## config.mk

```make
export PLATFORM = ihp-sg13g2
export DESIGN_NAME = game_over_ctrl_flat
export DESIGN_NICKNAME = d
export VERILOG_FILES = /design/src/rtl/game_over_ctrl_pkg.sv /design/src/rtl/game_over_ctrl_if.sv /design/src/rtl/game_over_ctrl_bcd_counter4.sv /design/src/rtl/game_over_ctrl.sv /design/src/flat_wrapper.sv
export SDC_FILE = /design/constraint.sdc
export NUM_CORES = 1
export LEC_CHECK = 0
export ABC_AREA = 1
export BUFFER_PORTS_ARGS = -buffer_cell sg13g2_buf_4
export CAP_MARGIN = 20
export CORE_ASPECT_RATIO = 1.75
export CORE_MARGIN = 20
export CORE_UTILIZATION = 50
export CTS_CLUSTER_SIZE = 5
export DETAILED_ROUTE_END_ITERATION = 7
export PLACE_DENSITY = 0.67
export RECOVER_POWER = 50
export SLEW_MARGIN = 25
export SYNTH_ARGS = -nofsm -noshare
export SYNTH_HDL_FRONTEND = slang
export SYNTH_SLANG_ARGS = --single-unit
```

## constraint.sdc

```tcl
create_clock -name clk -period 1.35 [get_ports clk]
set_input_delay 0.0675 -clock clk [delete_from_list [all_inputs] [get_ports clk]]
set_output_delay 0.0675 -clock clk [all_outputs]
set_load 0.01 [all_outputs]
```

## src/rtl/game_over_ctrl_pkg.sv

```systemverilog
// Shared constants for the game-state controller and its score counter.
// Latency: n/a (declarations only).
// Backpressure: n/a.
package game_pkg;

  // FSM state encoding, kept as plain 2-bit constants so older blocks can
  // compare against the same values.
  localparam logic [1:0] ST_READY = 2'd0;
  localparam logic [1:0] ST_RUN   = 2'd1;
  localparam logic [1:0] ST_OVER  = 2'd2;

  // One BCD digit, and the saturation value of a 4-digit BCD counter.
  localparam int          BCD_W    = 4;
  localparam logic [15:0] BCD_MAX  = 16'h9999;

  // Default tuning: overlap pixels per frame for a hit, frames of game-over
  // hold before restart, frames per score increment.
  localparam int DEF_HIT_PIXELS  = 4;
  localparam int DEF_HOLD_FRAMES = 60;
  localparam int DEF_SCORE_DIV   = 6;

endpackage

```

## src/rtl/game_over_ctrl_if.sv

```systemverilog
// Bundle of per-pixel/per-frame inputs and game-state outputs of game_over_ctrl.
// Latency: n/a (wires only).
// Backpressure: none; all signals are levels or single-cycle pulses.
//   master: drives frame_tick, video_on, is_player, is_obstacle, btn_jump
//   slave : drives hit, run_en, start_pulse, score[15:0] (4 BCD digits)
interface game_over_ctrl_if;
  logic        frame_tick;
  logic        video_on;
  logic        is_player;
  logic        is_obstacle;
  logic        btn_jump;
  logic        hit;
  logic        run_en;
  logic        start_pulse;
  logic [15:0] score;

  modport master (
    output frame_tick, video_on, is_player, is_obstacle, btn_jump,
    input  hit, run_en, start_pulse, score
  );

  modport slave (
    input  frame_tick, video_on, is_player, is_obstacle, btn_jump,
    output hit, run_en, start_pulse, score
  );
endinterface

```

## src/rtl/game_over_ctrl_bcd_counter4.sv

```systemverilog
// 4-digit BCD counter with clear and increment, saturating at 9999.
// Latency: 1 cycle from clr_i/inc_i to q_o.
// Backpressure: none; inc_i at 9999 is dropped.
//   clk, reset (sync, active-high), clr_i (priority over inc_i), inc_i, q_o[15:0]
module bcd_counter4
  import game_pkg::*;
(
  input  logic        clk,
  input  logic        reset,
  input  logic        clr_i,
  input  logic        inc_i,
  output logic [15:0] q_o
);

  logic [15:0]      q_q, q_d;
  logic             carry;
  logic [BCD_W-1:0] dig;

  // Ripple a +1 from the units digit upward; a 9 wraps to 0 and passes the
  // carry on, anything else absorbs it.
  always_comb begin
    q_d   = q_q;
    carry = 1'b0;
    dig   = '0;
    if (clr_i) begin
      q_d = '0;
    end else if (inc_i && (q_q != BCD_MAX)) begin
      carry = 1'b1;
      for (int i = 0; i < 4; i++) begin
        dig = q_q[i*BCD_W +: BCD_W];
        if (carry) begin
          if (dig == 4'd9) begin
            q_d[i*BCD_W +: BCD_W] = '0;
          end else begin
            q_d[i*BCD_W +: BCD_W] = dig + 4'd1;
            carry = 1'b0;
          end
        end
      end
    end
  end

  always_ff @(posedge clk) begin
    if (reset) q_q <= '0;
    else       q_q <= q_d;
  end

  assign q_o = q_q;

endmodule

```

## src/rtl/game_over_ctrl.sv

```systemverilog
// Game-state FSM: per-frame collision decision, game-over hold, restart, BCD score.
// Latency: hit/run_en/start_pulse/score change 1 cycle after the deciding input.
// Backpressure: none; held button gives a single edge, RUN ignores the button.
//   clk, reset (sync, active-high)
//   bus (slave): frame_tick, video_on, is_player, is_obstacle, btn_jump in;
//                hit, run_en, start_pulse, score[15:0] out
module game_over_ctrl
  import game_pkg::*;
#(
  parameter int HIT_PIXELS  = DEF_HIT_PIXELS,
  parameter int HOLD_FRAMES = DEF_HOLD_FRAMES,
  parameter int SCORE_DIV   = DEF_SCORE_DIV
)
(
  input  logic             clk,
  input  logic             reset,
  game_over_ctrl_if.slave  bus
);

  logic [1:0] state_q, state_d;
  logic       btn_prev_q;
  logic [7:0] ovl_cnt_q, ovl_cnt_d;
  logic [7:0] hold_cnt_q, hold_cnt_d;
  logic [7:0] div_cnt_q, div_cnt_d;
  logic       start_q, start_d;
  logic       score_clr, score_inc;

  logic btn_rise, overlap, restart_ok;

  assign btn_rise   = bus.btn_jump & ~btn_prev_q;
  // The tick cycle itself is blanking; it never counts as an overlap pixel.
  assign overlap    = bus.video_on & bus.is_player & bus.is_obstacle & ~bus.frame_tick;
  // Registered hold count, so an edge on the tick that completes the hold is
  // still too early.
  assign restart_ok = (hold_cnt_q == 8'(HOLD_FRAMES));

  always_comb begin
    state_d    = state_q;
    ovl_cnt_d  = ovl_cnt_q;
    hold_cnt_d = hold_cnt_q;
    div_cnt_d  = div_cnt_q;
    start_d    = 1'b0;
    score_clr  = 1'b0;
    score_inc  = 1'b0;
    case (state_q)
      ST_READY: begin
        ovl_cnt_d = '0;
        if (btn_rise) begin
          state_d   = ST_RUN;
          start_d   = 1'b1;
          score_clr = 1'b1;
          div_cnt_d = '0;
        end
      end
      ST_RUN: begin
        if (bus.frame_tick) begin
          ovl_cnt_d = '0;
          // Collision wins over the score tick that may land on this frame.
          if (ovl_cnt_q >= 8'(HIT_PIXELS)) begin
            state_d    = ST_OVER;
            hold_cnt_d = '0;
          end else if (div_cnt_q == 8'(SCORE_DIV - 1)) begin
            div_cnt_d = '0;
            score_inc = 1'b1;
          end else begin
            div_cnt_d = div_cnt_q + 8'd1;
          end
        end else if (overlap && (ovl_cnt_q != 8'hFF)) begin
          ovl_cnt_d = ovl_cnt_q + 8'd1;
        end
      end
      ST_OVER: begin
        ovl_cnt_d = '0;
        if (btn_rise && restart_ok) begin
          state_d   = ST_RUN;
          start_d   = 1'b1;
          score_clr = 1'b1;
          div_cnt_d = '0;
        end else if (bus.frame_tick && !restart_ok) begin
          hold_cnt_d = hold_cnt_q + 8'd1;
        end
      end
      default: begin
        state_d   = ST_READY;
        ovl_cnt_d = '0;
      end
    endcase
  end

  always_ff @(posedge clk) begin
    if (reset) begin
      state_q    <= ST_READY;
      btn_prev_q <= 1'b0;
      ovl_cnt_q  <= '0;
      hold_cnt_q <= '0;
      div_cnt_q  <= '0;
      start_q    <= 1'b0;
    end else begin
      state_q    <= state_d;
      btn_prev_q <= bus.btn_jump;
      ovl_cnt_q  <= ovl_cnt_d;
      hold_cnt_q <= hold_cnt_d;
      div_cnt_q  <= div_cnt_d;
      start_q    <= start_d;
    end
  end

  bcd_counter4 u_score (
    .clk   (clk),
    .reset (reset),
    .clr_i (score_clr),
    .inc_i (score_inc),
    .q_o   (bus.score)
  );

  assign bus.hit         = (state_q == ST_OVER);
  assign bus.run_en      = (state_q == ST_RUN);
  assign bus.start_pulse = start_q;

endmodule

```

## src/flat_wrapper.sv

```systemverilog
// flat-port wrapper written by rule: the top's interface ports become plain ports
module game_over_ctrl_flat import game_pkg::*;
#(
  parameter int HIT_PIXELS  = DEF_HIT_PIXELS,
  parameter int HOLD_FRAMES = DEF_HOLD_FRAMES,
  parameter int SCORE_DIV   = DEF_SCORE_DIV
)
  (clk, reset, bus_frame_tick, bus_video_on, bus_is_player, bus_is_obstacle, bus_btn_jump, bus_hit, bus_run_en, bus_start_pulse, bus_score);
  game_over_ctrl_if bus_i ();
  input  logic clk;
  input  logic reset;
  input wire logic [$bits(bus_i.frame_tick)-1:0] bus_frame_tick;
  input wire logic [$bits(bus_i.video_on)-1:0] bus_video_on;
  input wire logic [$bits(bus_i.is_player)-1:0] bus_is_player;
  input wire logic [$bits(bus_i.is_obstacle)-1:0] bus_is_obstacle;
  input wire logic [$bits(bus_i.btn_jump)-1:0] bus_btn_jump;
  output wire logic [$bits(bus_i.hit)-1:0] bus_hit;
  output wire logic [$bits(bus_i.run_en)-1:0] bus_run_en;
  output wire logic [$bits(bus_i.start_pulse)-1:0] bus_start_pulse;
  output wire logic [$bits(bus_i.score)-1:0] bus_score;
  assign bus_i.frame_tick = bus_frame_tick;
  assign bus_i.video_on = bus_video_on;
  assign bus_i.is_player = bus_is_player;
  assign bus_i.is_obstacle = bus_is_obstacle;
  assign bus_i.btn_jump = bus_btn_jump;
  assign bus_hit = bus_i.hit;
  assign bus_run_en = bus_i.run_en;
  assign bus_start_pulse = bus_i.start_pulse;
  assign bus_score = bus_i.score;
  game_over_ctrl #(.HIT_PIXELS(HIT_PIXELS), .HOLD_FRAMES(HOLD_FRAMES), .SCORE_DIV(SCORE_DIV)) u_core (.clk(clk), .reset(reset), .bus(bus_i));
endmodule
```

## ihp-sg13g2_excerpts/config.mk

```make
# Excerpt of ihp-sg13g2/config.mk
# A value set with ?= is a default, which the design's own settings replace.
export DONT_USE_CELLS += \
sg13g2_lgcp_1 \
sg13g2_sighold \
sg13g2_slgcp_1 \
sg13g2_dfrbp_2
export IO_PLACER_V ?= Metal2
export IO_PLACER_H ?= Metal3
export CORE_MARGIN ?= 17.5
export PLACE_DENSITY ?= 0.65
export MIN_ROUTING_LAYER    ?= Metal2
export MAX_ROUTING_LAYER    ?= Metal5
```

## ihp-sg13g2_excerpts/tech.lef

```lef
# Excerpt of ihp-sg13g2/lef/sg13g2_tech.lef
LAYER Metal2
  TYPE ROUTING ;
  DIRECTION VERTICAL ;
  PITCH 0.48 ;
  WIDTH 0.20 ;
END Metal2
LAYER Metal3
  TYPE ROUTING ;
  DIRECTION HORIZONTAL ;
  PITCH 0.42 ;
  WIDTH 0.20 ;
END Metal3
LAYER Metal4
  TYPE ROUTING ;
  DIRECTION VERTICAL ;
  PITCH 0.48 ;
  WIDTH 0.20 ;
END Metal4
LAYER Metal5
  TYPE ROUTING ;
  DIRECTION HORIZONTAL ;
  PITCH 0.42 ;
  WIDTH 0.20 ;
END Metal5
# Excerpt of ihp-sg13g2/lef/sg13g2_stdcell.lef
SITE CoreSite
  CLASS CORE ;
  SIZE 0.48 BY 3.78 ;
END CoreSite
```

## ihp-sg13g2_excerpts/setRC.tcl

```tcl
# Excerpt of ihp-sg13g2/setRC.tcl
# kohm/um and pF/um, for estimates until the routed wires are extracted.
set_layer_rc -layer Metal2 -resistance 2.53519E-03 -capacitance 1.69121E-04
set_layer_rc -layer Metal3 -resistance 1.54329E-03 -capacitance 1.82832E-04
set_layer_rc -layer Metal4 -resistance 6.31424E-04 -capacitance 1.66454E-04
set_layer_rc -layer Metal5 -resistance 6.84051E-04 -capacitance 8.57431E-05
set_wire_rc -signal -resistance 2.07259E-03 -capacitance 1.73072E-04
set_wire_rc -clock -resistance 2.48603E-03 -capacitance 1.44812E-04
```

## ihp-sg13g2_excerpts/cells.lib

```liberty
/* Parts of the Liberty data used for synthesis and timing (excerpt, values as in the source).
   Cells: for some kinds of gate, the type with the most instances after synthesis of run 1. Some
   cells of the worst setup path after layout of run 1 are included. Delay tables are given for some
   arcs of that path. Everything else is left out. */
/* ihp-sg13g2/lib/sg13g2_stdcell_typ_1p20V_25C.lib */
library (sg13g2_stdcell_typ_1p20V_25C) {
  delay_model : table_lookup;
  capacitive_load_unit (1,pf);
  leakage_power_unit : "1pW";
  time_unit : "1ns";
  voltage_unit : "1V";
  input_threshold_pct_fall : 50;
  input_threshold_pct_rise : 50;
  nom_temperature : 25;
  nom_voltage : 1.2;
  output_threshold_pct_fall : 50;
  output_threshold_pct_rise : 50;
  slew_lower_threshold_pct_fall : 20;
  slew_lower_threshold_pct_rise : 20;
  slew_upper_threshold_pct_fall : 80;
  slew_upper_threshold_pct_rise : 80;
  operating_conditions (sg13g2_stdcell_typ_1p20V_25C) {
    process : 1;
    temperature : 25;
    voltage : 1.2;
  }
  lu_table_template (TIMING_DELAY_7x7ds1) {
    variable_1 : input_net_transition;
    variable_2 : total_output_net_capacitance;
  }
  cell (sg13g2_dfrbpq_1) {
    area : 48.9888;
    cell_leakage_power : 510.516;
    pin (Q) {
      direction : "output";
      function : "IQ";
      timing () {
        related_pin : "CLK";
        timing_sense : non_unate;
        timing_type : rising_edge;
        cell_rise (TIMING_DELAY_7x7ds1) {
          index_1 ("0.0186, 0.0966, 0.174, 0.3294, 0.6408, 1.263, 2.5074");
          index_2 ("0.001, 0.0234, 0.039, 0.0648, 0.108, 0.18, 0.3");
          values ( \
            "0.156312, 0.221556, 0.264872, 0.336742, 0.456284, 0.655461, 0.98727", \
            "0.193883, 0.259702, 0.303134, 0.374646, 0.494267, 0.693571, 1.02603", \
            "0.219552, 0.28525, 0.328671, 0.400172, 0.519756, 0.718981, 1.05283", \
            "0.258003, 0.323679, 0.367198, 0.438686, 0.558207, 0.75734, 1.0894", \
            "0.313349, 0.378983, 0.422406, 0.494019, 0.613563, 0.812697, 1.14462", \
            "0.389671, 0.455303, 0.498808, 0.570266, 0.689911, 0.889149, 1.22102", \
            "0.492522, 0.55849, 0.601935, 0.673454, 0.793027, 0.992345, 1.32417" \
          );
        }
      }
    }
    pin (CLK) {
      direction : "input";
      capacitance : 0.00276968;
      rise_capacitance : 0.00296935;
      fall_capacitance : 0.00253673;
    }
    pin (D) {
      direction : "input";
      capacitance : 0.00141962;
      rise_capacitance : 0.00140953;
      fall_capacitance : 0.00142972;
    }
    pin (RESET_B) {
      direction : "input";
      capacitance : 0.00508666;
      rise_capacitance : 0.00509659;
      fall_capacitance : 0.00507838;
    }
    ff (IQ,IQN) {
      clear : "RESET_B'";
      clocked_on : "CLK";
      next_state : "D";
    }
  }
  cell (sg13g2_nand2_1) {
    area : 7.2576;
    cell_leakage_power : 81.2456;
    pin (Y) {
      direction : "output";
      function : "!(A*B)";
    }
    pin (A) {
      direction : "input";
      capacitance : 0.00288593;
      rise_capacitance : 0.00292764;
      fall_capacitance : 0.00284422;
    }
    pin (B) {
      direction : "input";
      capacitance : 0.00297812;
      rise_capacitance : 0.00309603;
      fall_capacitance : 0.0028602;
    }
  }
  cell (sg13g2_nand2_2) {
    area : 10.8864;
    pin (Y) {
      direction : "output";
      function : "!(A*B)";
      timing () {
        related_pin : "A";
        timing_sense : negative_unate;
        timing_type : combinational;
        cell_fall (TIMING_DELAY_7x7ds1) {
          index_1 ("0.0186, 0.0966, 0.174, 0.3294, 0.6408, 1.263, 2.5074");
          index_2 ("0.001, 0.0468, 0.078, 0.1296, 0.216, 0.36, 0.6");
          values ( \
            "0.027759, 0.128487, 0.194985, 0.3049, 0.488909, 0.795165, 1.30555", \
            "0.0486642, 0.169885, 0.237191, 0.347275, 0.531201, 0.837848, 1.34838", \
            "0.0604594, 0.205843, 0.277278, 0.388975, 0.572965, 0.879277, 1.39052", \
            "0.0763355, 0.262417, 0.345925, 0.467489, 0.655471, 0.962134, 1.4726", \
            "0.099341, 0.346731, 0.452737, 0.598365, 0.809961, 1.12933, 1.64114", \
            "0.131764, 0.467953, 0.607116, 0.796369, 1.05556, 1.42464, 1.97195", \
            "0.178595, 0.631576, 0.82412, 1.07624, 1.41814, 1.88283, 2.53313" \
          );
        }
      }
    }
    pin (A) {
      direction : "input";
      capacitance : 0.00559162;
      rise_capacitance : 0.00568422;
      fall_capacitance : 0.00549903;
    }
    pin (B) {
      direction : "input";
      capacitance : 0.00571313;
      rise_capacitance : 0.00595231;
      fall_capacitance : 0.00547395;
    }
  }
  cell (sg13g2_nor2_1) {
    area : 7.2576;
    cell_leakage_power : 82.9235;
    pin (Y) {
      direction : "output";
      function : "!(A+B)";
    }
    pin (A) {
      direction : "input";
      capacitance : 0.00304068;
      rise_capacitance : 0.00301218;
      fall_capacitance : 0.00306918;
    }
    pin (B) {
      direction : "input";
      capacitance : 0.00291906;
      rise_capacitance : 0.00299277;
      fall_capacitance : 0.00284534;
    }
  }
}
```

==> The excerpt's cells in the synthesized netlist of run 1 <==
{ "synth_cells_by_type": {"columns": ["cell_type", "count", "area_um2"], "rows": [
  ["nand2_1", 69, 500.8],
  ["nor2_1", 54, 391.9],
  ["dfrbpq_1", 44, 2155.5],
  ["nand2_2", 8, 87.1],
  ["types not in the excerpt (23)", 184, 1651.1],
  ["all cells", 359, 4786.3]
]} }

==> Slew, load and delay along the final worst setup path of run 1 <==
Extracted parasitics: loads include the wires, and delays are computed at the effective capacitance, not at the whole load.
{ "layout_launch": {"path_kind": "register -> register", "launch_clock_arrival_ns": 0.2274} }
{ "layout_path_arcs": {"columns": ["cell_type", "pins", "edges", "input_wire_delay_ns", "input_transition_ns", "load_cap_pF", "cell_delay_ns"], "rows": [
  ["dfrbpq_1", "CLK -> Q", "rise -> rise", 0.0000, 0.0438, 0.0158, 0.2117],
  ["inv_4", "A -> Y", "rise -> fall", 0.0002, 0.0725, 0.0190, 0.0420],
  ["nor2_2", "B -> Y", "fall -> rise", 0.0001, 0.0286, 0.0116, 0.0669],
  ["buf_2", "A -> X", "rise -> rise", 0.0001, 0.0671, 0.0350, 0.1318],
  ["inv_1", "A -> Y", "rise -> fall", 0.0001, 0.0807, 0.0262, 0.1149],
  ["nand2_1", "B -> Y", "fall -> rise", 0.0000, 0.0926, 0.0067, 0.0712],
  ["nand2_2", "A -> Y", "rise -> fall", 0.0001, 0.0524, 0.0335, 0.1139],
  ["nor2_2", "B -> Y", "fall -> rise", 0.0008, 0.1165, 0.0232, 0.1397],
  ["nand3_1", "A -> Y", "rise -> fall", 0.0001, 0.1205, 0.0084, 0.1248],
  ["nand2_1", "A -> Y", "fall -> rise", 0.0001, 0.1029, 0.0043, 0.0574],
  ["nor2_1", "B -> Y", "rise -> fall", 0.0000, 0.0590, 0.0029, 0.0384]
]} }
{ "layout_capture": {"arrival_ns": 1.3416, "required_time_ns": 1.4686, "path_slack_ns": 0.1270} }

==> run metrics, run 1 <==
initial cell density of the core=52.2%; post-synthesis sequential area ratio=45.0%; number of global-route vias before repair=2279; Mean Syn Cell Area=13.3 sq um; pre-CTS setup slack=0.0544 ns; later-pin clock latency in the skew report=0.23 ns; Mapped Cells=359; Synth cell types=27; slowest CP cell=dfrbpq_1; clk slew on worst S/H paths=0.05 ns; area delta synth->final=20.9%; H-tree levels=3; root buf cell=buf_4; die span in x=114 microns; post-synth top area share=45.0%; FP Rows=33; Worst Skew=0.00235 ns; DRC=0; flops & latches, synth=44; prevailing post-synth register cell=dfrbpq_1; final hold viol count=0; io pins=26; WL final=8260 microns; Final Net Count=469; synthesis warning total=1; fin crit period=1.22 ns; FILL cells=525; commonest cells in the netlist=nand2_1 (69), nor2_1 (54), dfrbpq_1 (44), inv_1 (44), a21oi_1 (32); Worst EP required=1.47 ns; GRT Total Usage=6.29%; setup tns final=0 ns; RD Place Congestion=0.470; routed length per instance=17.8 microns; clk buf depth=2; Placed Area=5560 sq um; unrepaired setup endpoints after global routing=no; worst stage delay on the critical path=0.21 ns; grt total ovfl=0; initial antenna violation count=0; Vias/cell=5.20; final worst-path setup slack=0.127 ns; worst min-delay path class=input port to flop; top cells by area, synth=dfrbpq_1 (45%), nand2_1 (10%), nor2_1 (8.2%), a21oi_1 (6.1%), inv_1 (5.0%); core area=9160 sq um; leakage power=0.224 uW; Final HPWL DP=6660 microns; die area=19300 sq um; Finished Cell Area=5790 sq um; largest net degree at the start of global routing=9; CTS Sinks=44; DRT iter0 DRCs=122; TAP cells=0; Worst Tran Pin Value=0.260 ns; Tot Pwr=2560 uW; CP cell instances=inv_4 > nor2_2 > buf_2 > inv_1 > nand2_1 > nand2_2 > nor2_2 > nand3_1 > nand2_1 > nor2_1; cts bufs inserted=9; status=complete, no violations; Crit Path Class=flop to flop; Peak Freq=818 MHz; IO Port Bufs=25; hold_ws=0.115 ns; total number of vias=2415; CTS tree=done; # setup viols final=0; worst ir drop on vdd=3.52 mV; pins over their fanout limit=0; first-pass GRT wire length=13500 microns; post-synthesis cell area=4790 sq um; ANT nets after route=0; Arrival @ worst endpoint=1.34 ns; Die H=169 microns; critical path fanouts, max=7; Max-slew headroom=89.6%; element type at the critical path start=flop; 1st-pass router iterations=4; crit share post-route=90.6%; max-slew violations=0; share of layout cells above drive strength 1=8.19%; ANT cells=0; crit path capture type=flop; PwrDens=442 nW/um^2; Synth area leader=dfrbpq_1; most common cell in the netlist=nand2_1; max_cap viols=0
state kept, by name, summed over array words and instances, names as in the netlist:
name / flops
u_core.div_cnt_q: 8
u_core.state_q: 2
u_core.btn_prev_q: 1
u_core.hold_cnt_q: 8
u_core.u_score.q_o: 16
u_core.bus.start_pulse: 1
u_core.ovl_cnt_q: 8
layout make-up:
type                    count  area [sq um]  share of cell area [%]
flip-flops and latches     44          2160                    37.3
tie cells                  44           319                    5.52
repair buffers             54           570                    9.85
clock inverters             4          21.8                   0.376
inverters                  46           258                    4.45
clock buffers               9           131                    2.26
multi-input cells         263          2330                    40.3
metrics by stage:
stage	utilization, %	instances
6_report	63.2	464
5_1_grt	63.2	464
4_1_cts	62.7	458
3_5_place_dp	60.7	443
3_3_place_gp	60.7	443
2_1_floorplan	-	402
logic make-up after synthesis:
group	Yosys count	synth area share, %
AO/OA/AOI/OAI	44	8.45
XOR/XNOR	16	4.85
buffers and inverters	51	6.48
flip-flops	44	45.0
other	1	0.152
AND/OR/NAND/NOR	203	35.0
path summary, 6_finish.rpt:
path	from	to	slack, ns	depth (start not counted)
setup / recovery	u_core.state_q[0]$_SDFFE_PP0P_	u_core.hold_cnt_q[4]$_SDFFE_PP0P_	0.13	10
hold / removal	bus_frame_tick	u_core.div_cnt_q[0]$_SDFFE_PP0P_	0.12	5
setup reg to reg	u_core.state_q[0]$_SDFFE_PP0P_	u_core.hold_cnt_q[4]$_SDFFE_PP0P_	0.13	10
hold reg to reg	u_core.hold_cnt_q[5]$_SDFFE_PP0P_	u_core.hold_cnt_q[5]$_SDFFE_PP0P_	0.30	2
what timing repair did:
action,CTS,global route
hold buffers,2,1
resized for setup,0,5
endpoints found under the hold margin,1,3
setup buffers,0,5
endpoints found under the setup margin,0,23
layer usage:
layer	up-vias	share of wire, %	global-route usage, %	wire [microns]
Metal1	1349	-	-	-
Metal2	1027	65	18.6	5330
Metal3	39	34	7.68	2790
Metal4	0	1.6	0.123	135
Metal5	-	0	0	0
worst max-delay path: cells and delay by family (launching register included):
family	cells	cell delay (ns)
AND/OR/NAND/NOR	7	0.61
buffers and inverters	3	0.28
flip-flops	1	0.21
where the power goes:
group / switching, uW / internal [uW] / total [uW]
registers: 9.14 / 1780 / 1790
clock network: 295 / 254 / 549
logic: 136 / 76.9 / 213
cell usage in the layout (no fill, tap or decap), types with 2 or more instances in the layout:
cell type      count
a21oi_1           32
and2_1             3
and3_1             2
buf_1             28
buf_2              3
buf_4             15
dfrbpq_1          44
dlygate4sd2_1     14
dlygate4sd3_1      3
inv_1             48
nand2_1           67
nand2_2           10
nand2b_1           4
nand3_1           21
nand4_1            9
nor2_1            54
nor2_2             6
nor2b_1            9
nor3_1            14
o21ai_1           10
tiehi             44
xnor2_1            9
xor2_1             7
Note: power is estimated with default switching activity, not from simulation.
==> run 2: changes to the inputs <==
- PLACE_DENSITY: 0.67 -> 0.77
- SKIP_LAST_GASP: default -> 1
==> run 2 against run 1 <==
Final area barely moved. Worst hold slack improved by 0.0067 ns. Total power fell by 0.21%. Clock skew rose by 0.0048 ns. Sequential share of layout area barely moved. Register-to-register slack barely moved. Critical path depth did not move. Count of clock-buffer cells in the layout did not move. First-iteration DRC count rose by 11%. Via count rose by 3.8%. Global-route usage rose by 0.34 points. Largest cell class unchanged. Highest routed layer is now Metal5.
==> run metrics, run 2 (synthesized netlist as in run 1, its figures left out) <==
Placed Area=5530 sq um; FILL cells=519; area delta synth->final=21.0%; setup tns final=0 ns; IO Port Bufs=25; WL final=8480 microns; DRT iter0 DRCs=136; FP Rows=33; ANT nets after route=0; WHS Path Cells=5; DRC=0; status=complete, no violations; Hold Path End=u_core.div_cnt_q[0]$_SDFFE_PP0P_; cts bufs inserted=9; Finished Cell Area=5790 sq um; reg2reg setup slack=0.12 ns; max_cap viols=0; Vias/cell=5.44; Reg2Reg Launch Point=u_core.state_q[0]$_SDFFE_PP0P_; leakage power=0.222 uW; max-slew violations=0; critical path fanouts, max=7; clk buf depth=2; Final Net Count=466; most frequent cells in the layout=nand2_1 (65), nor2_1 (53), inv_1 (48); 1st-pass router iterations=4; worst ir drop on vdd=3.56 mV; final hold viol count=0; later-pin clock latency in the skew report=0.23 ns; Worst Skew=0.00711 ns; element type at the critical path start=flop; initial cell density of the core=52.2%; hold wc startpoint=bus_frame_tick; # setup viols final=0; pins over their fanout limit=0; R2R depth=10; clk slew on worst S/H paths=0.05 ns; GRT Total Usage=6.63%; Arrival @ worst endpoint=1.34 ns; TAP cells=0; largest net degree at the start of global routing=9; number of global-route vias before repair=2404; post-route core utilization=63.2%; H-tree levels=3; unrepaired setup endpoints after global routing=no; crit share post-route=91.1%; core area=9160 sq um; total number of vias=2506; die area=19300 sq um; Worst EP required=1.46 ns; max reg flops=16; die span in x=114 microns; first-pass GRT wire length=14200 microns; CTS tree=done; Final HPWL DP=6580 microns; Die H=169 microns; most common cell after layout, fill and taps aside=nand2_1; routed length per instance=18.4 microns; Crit Path Class=flop to flop; fin crit period=1.23 ns; worst min-delay path class=input port to flop; PwrDens=440 nW/um^2; Max-slew headroom=90.0%; io pins=26; grt total ovfl=0; ANT cells=0; crit path capture type=flop; CTS Sinks=44; RD Place Congestion=0.484; root buf cell=buf_4; share of layout cells above drive strength 1=8.68%; Peak Freq=813 MHz; initial antenna violation count=0; RR Endpoint=u_core.div_cnt_q[2]$_SDFFE_PP0P_; Worst Tran Pin Value=0.251 ns
==> run 2: cell types whose count changed in the layout (fill, tap and decap cells not counted), sizes merged <==
cell         delta
dlygate4sd2     +2
buf             -5
==> run 2: through the flow <==
stage | total power [uW] | cells | setup WS (ns) | hold slack, ns
2_1_floorplan | 1940 | 402 | 0.186 | 0.159
3_3_place_gp | 2000 | 438 | 0.0909 | 0.232
3_5_place_dp | 2000 | 438 | 0.0509 | 0.236
4_1_cts | 2560 | 454 | 0.0252 | 0.104
5_1_grt | 2650 | 461 | 0.00180 | 0.122
6_report | 2550 | 461 | 0.120 | 0.122
==> run 2: how the worst max path moves through the flow <==
| stage | start | end |
|---|---|---|
| 6_report | u_core.state_q[0]$_SDFFE_PP0P_ | u_core.div_cnt_q[2]$_SDFFE_PP0P_ |
| 3_3_place_gp | u_core.u_score.q_o[11]$_SDFFE_PP0P_ | u_core.u_score.q_o[3]$_SDFFE_PP0P_ |
| 4_1_cts | u_core.ovl_cnt_q[0]$_SDFFE_PP0P_ | u_core.ovl_cnt_q[0]$_SDFFE_PP0P_ |
| 5_1_grt | u_core.ovl_cnt_q[5]$_SDFFE_PP0P_ | u_core.div_cnt_q[1]$_SDFFE_PP0P_ |
| 2_1_floorplan | u_core.state_q[0]$_SDFFE_PP0P_ | u_core.div_cnt_q[6]$_SDFFE_PP0P_ |
| 3_5_place_dp | u_core.ovl_cnt_q[0]$_SDFFE_PP0P_ | u_core.ovl_cnt_q[0]$_SDFFE_PP0P_ |
==> run 2: report_power, final <==
part	internal, uW	switching [uW]
sequential	1780	10.0
clock	254	297
combinational	71.2	134
total	2110	441
==> run 2: cell type report <==
type | count | area [sq um] | area share (%)
timing repair buffer | 51 | 552 | 9.52
tie | 44 | 319 | 5.51
clock inverter | 4 | 21.8 | 0.376
sequential | 44 | 2160 | 37.2
multi-input combinational | 263 | 2360 | 40.7
clock buffer | 9 | 131 | 2.26
inverter | 46 | 258 | 4.45
==> run 2: worst max-delay path, stage by stage, from the launching register on <==
cell	delay (ns)
dfrbpq_1	0.21
inv_4	0.04
nor2_2	0.08
nand2_2	0.06
nor2_2	0.13
inv_1	0.08
nand2_2	0.07
nand3_1	0.20
buf_1	0.13
nand2_1	0.04
a21oi_1	0.06
==> run 2: repair_timing <==
item / CTS / global route
hold endpoints to repair: 3 / 0
hold buffers: 3 / 0
setup buffers: 0 / 7
resized for setup: 0 / 10
endpoints found under the setup margin: 0 / 31
==> run 2: metal layers <==
layer / GRT usage, % / up-vias / wire, microns
Metal5: 0 / - / 21
Metal3: 8.04 / 76 / 2990
Metal2: 19.8 / 1084 / 5020
Metal4: 0.0245 / 3 / 445
Metal1: - / 1343 / -
==> run 3: changes to the inputs <==
- CORE_ASPECT_RATIO: 1.75 -> 1.4
- CORE_UTILIZATION: 50 -> 59
- PLACE_DENSITY: 0.77 -> 0.88
==> run 3 against run 2 <==
Clock power fell by 2%. Non-clock buffer count is 8 lower. Final cell count fell by 1.7%. Setup slack improved by 0.0074 ns. Highest routed layer is now Metal4. Sequential power hardly changed. First-iteration DRC count rose by 3.7%. Core utilization up 9.9 points. Sequential cell count unchanged. Register-to-register slack about the same. Worst hold slack better by 0.037 ns. Sequential share of layout area rose by 0.87 points.
==> run metrics, run 3 (synthesized netlist as in run 1, its figures left out) <==
Peak Freq=818 MHz; die area=17000 sq um; Psw=426 uW; setup tns final=0 ns; status=complete, no violations; pre-CTS setup slack=0.0667 ns; register area=2160 sq um; io pins=26; area delta synth->final=18.2%; share of layout cells above drive strength 1=8.17%; Worst Tran Pin Value=0.262 ns; Switching Share=16.8%; die span in x=116 microns; element type at the critical path start=flop; unrepaired setup endpoints after global routing=no; # setup viols final=0; Hold Path End=u_core.div_cnt_q[0]$_SDFFE_PP0P_; RR Endpoint=u_core.hold_cnt_q[5]$_SDFFE_PP0P_; root buf cell=buf_4; worst ir drop on vdd=6.47 mV; max reg flops=16; RD Place Congestion=0.522; Arrival @ worst endpoint=1.32 ns; DRC=0; Crit Path Class=flop to flop; CTS Sinks=44; crit path capture type=flop; ANT nets after route=0; most frequent cells in the layout=nand2_1 (68), nor2_1 (54), inv_1 (48); DRT iter0 DRCs=141; cts bufs inserted=9; critical path fanouts, max=6; pins over their fanout limit=0; crit share post-route=90.6%; max_cap viols=0; hold wc startpoint=bus_frame_tick; number of global-route vias before repair=2289; R2R depth=8; Reg2Reg Launch Point=u_core.state_q[0]$_SDFFE_PP0P_; FP Rows=27; multi-input logic area=2330 sq um; Final Net Count=458; total number of vias=2379; IO Port Bufs=25; leakage power=0.151 uW; initial antenna violation count=0; clk slew on worst S/H paths=0.04 ns; Metal3 wire len=2780 microns; grt total ovfl=0; Flop pwr share=70.9%; initial cell density of the core=61.8%; Finished Cell Area=5660 sq um; clk buf depth=2; H-tree levels=3; max-slew violations=0; ANT cells=0; Final HPWL DP=6540 microns; TAP cells=0; final worst-path setup slack=0.127 ns; worst min-delay path class=input port to flop; core area=7740 sq um; Max-slew headroom=89.5%; Clock power frac=21.4%; Placed Area=5520 sq um; Vias/cell=5.25; routed length per instance=17.8 microns; largest net degree at the start of global routing=9; Comb power frac=7.7%; Die H=147 microns; cell internal pwr=2100 uW; FILL cells=376; first-pass GRT wire length=13700 microns; wl on Metal2=4910 microns; Worst EP required=1.45 ns; WL final=8070 microns; 1st-pass router iterations=4; Metal4 wire len=378 microns; GRT Total Usage=7.03%; final hold viol count=0; Worst Skew=0.00518 ns; fin crit period=1.22 ns; CTS tree=done; later-pin clock latency in the skew report=0.23 ns; PwrDens=447 nW/um^2; reg2reg setup slack=0.13 ns; most common cell after layout, fill and taps aside=nand2_1; crit path from=u_core.state_q[0]$_SDFFE_PP0P_; WHS Path Cells=5
run 3: worst max-delay path by stage:
stage | endpoint | slack [ns]
2_1_floorplan | u_core.div_cnt_q[6]$_SDFFE_PP0P_ | 0.19
3_3_place_gp | u_core.div_cnt_q[5]$_SDFFE_PP0P_ | 0.11
3_5_place_dp | u_core.div_cnt_q[5]$_SDFFE_PP0P_ | 0.07
4_1_cts | u_core.ovl_cnt_q[0]$_SDFFE_PP0P_ | 0.05
5_1_grt | u_core.u_score.q_o[13]$_SDFFE_PP0P_ | 0.002
6_report | u_core.hold_cnt_q[5]$_SDFFE_PP0P_ | 0.13
run 3: what timing repair did:
item                                    CTS  global route
hold buffers                              2             0
setup buffers                             0             1
endpoints found under the setup margin    0            25
gates resized for setup                   0             7
endpoints found under the hold margin     2             0
run 3: cell type report:
type,count,share of cell area (%)
multi-input combinational,263,41.2
clock inverter,4,0.385
timing repair buffer,43,7.82
clock buffer,9,2.31
tie,44,5.64
sequential,44,38.1
inverter,46,4.55
run 3: stage by stage:
stage / hold slack (ns) / cells / total power [uW] / utilization [%]
after global routing: 0.178 / 453 / 2620 / 73.1
after CTS: 0.161 / 452 / 2540 / 73.7
after detailed placement: 0.235 / 437 / 2000 / 71.3
final: 0.159 / 453 / 2530 / 73.1
after floorplan: 0.159 / 402 / 1940 / -
after global placement: 0.235 / 437 / 2000 / 71.3
run 3: critical path, stage by stage, from the launching register on:
cell and delay (ns):
dfrbpq_1 0.20, buf_1 0.13, nor2_1 0.10, nand2_1 0.07
nand2_1 0.04, nand2_1 0.18, nor2_2 0.17, nand3_1 0.13
a21oi_1 0.09
run 3: metal layers:
layer,part of all wire [%],track usage (%),up-vias
Metal1,-,-,1326
Metal2,61,20.9,980
Metal3,34,8.84,73
Metal4,4.7,0.0564,0
Metal5,0,0,-
run 3: power by group through the flow:
stage	clock network (uW)	registers, uW	logic (uW)
after floorplan	0	1820	128
after global placement	0	1820	182
after detailed placement	0	1820	187
after CTS	561	1790	191
after global routing	608	1790	217
final	541	1790	194
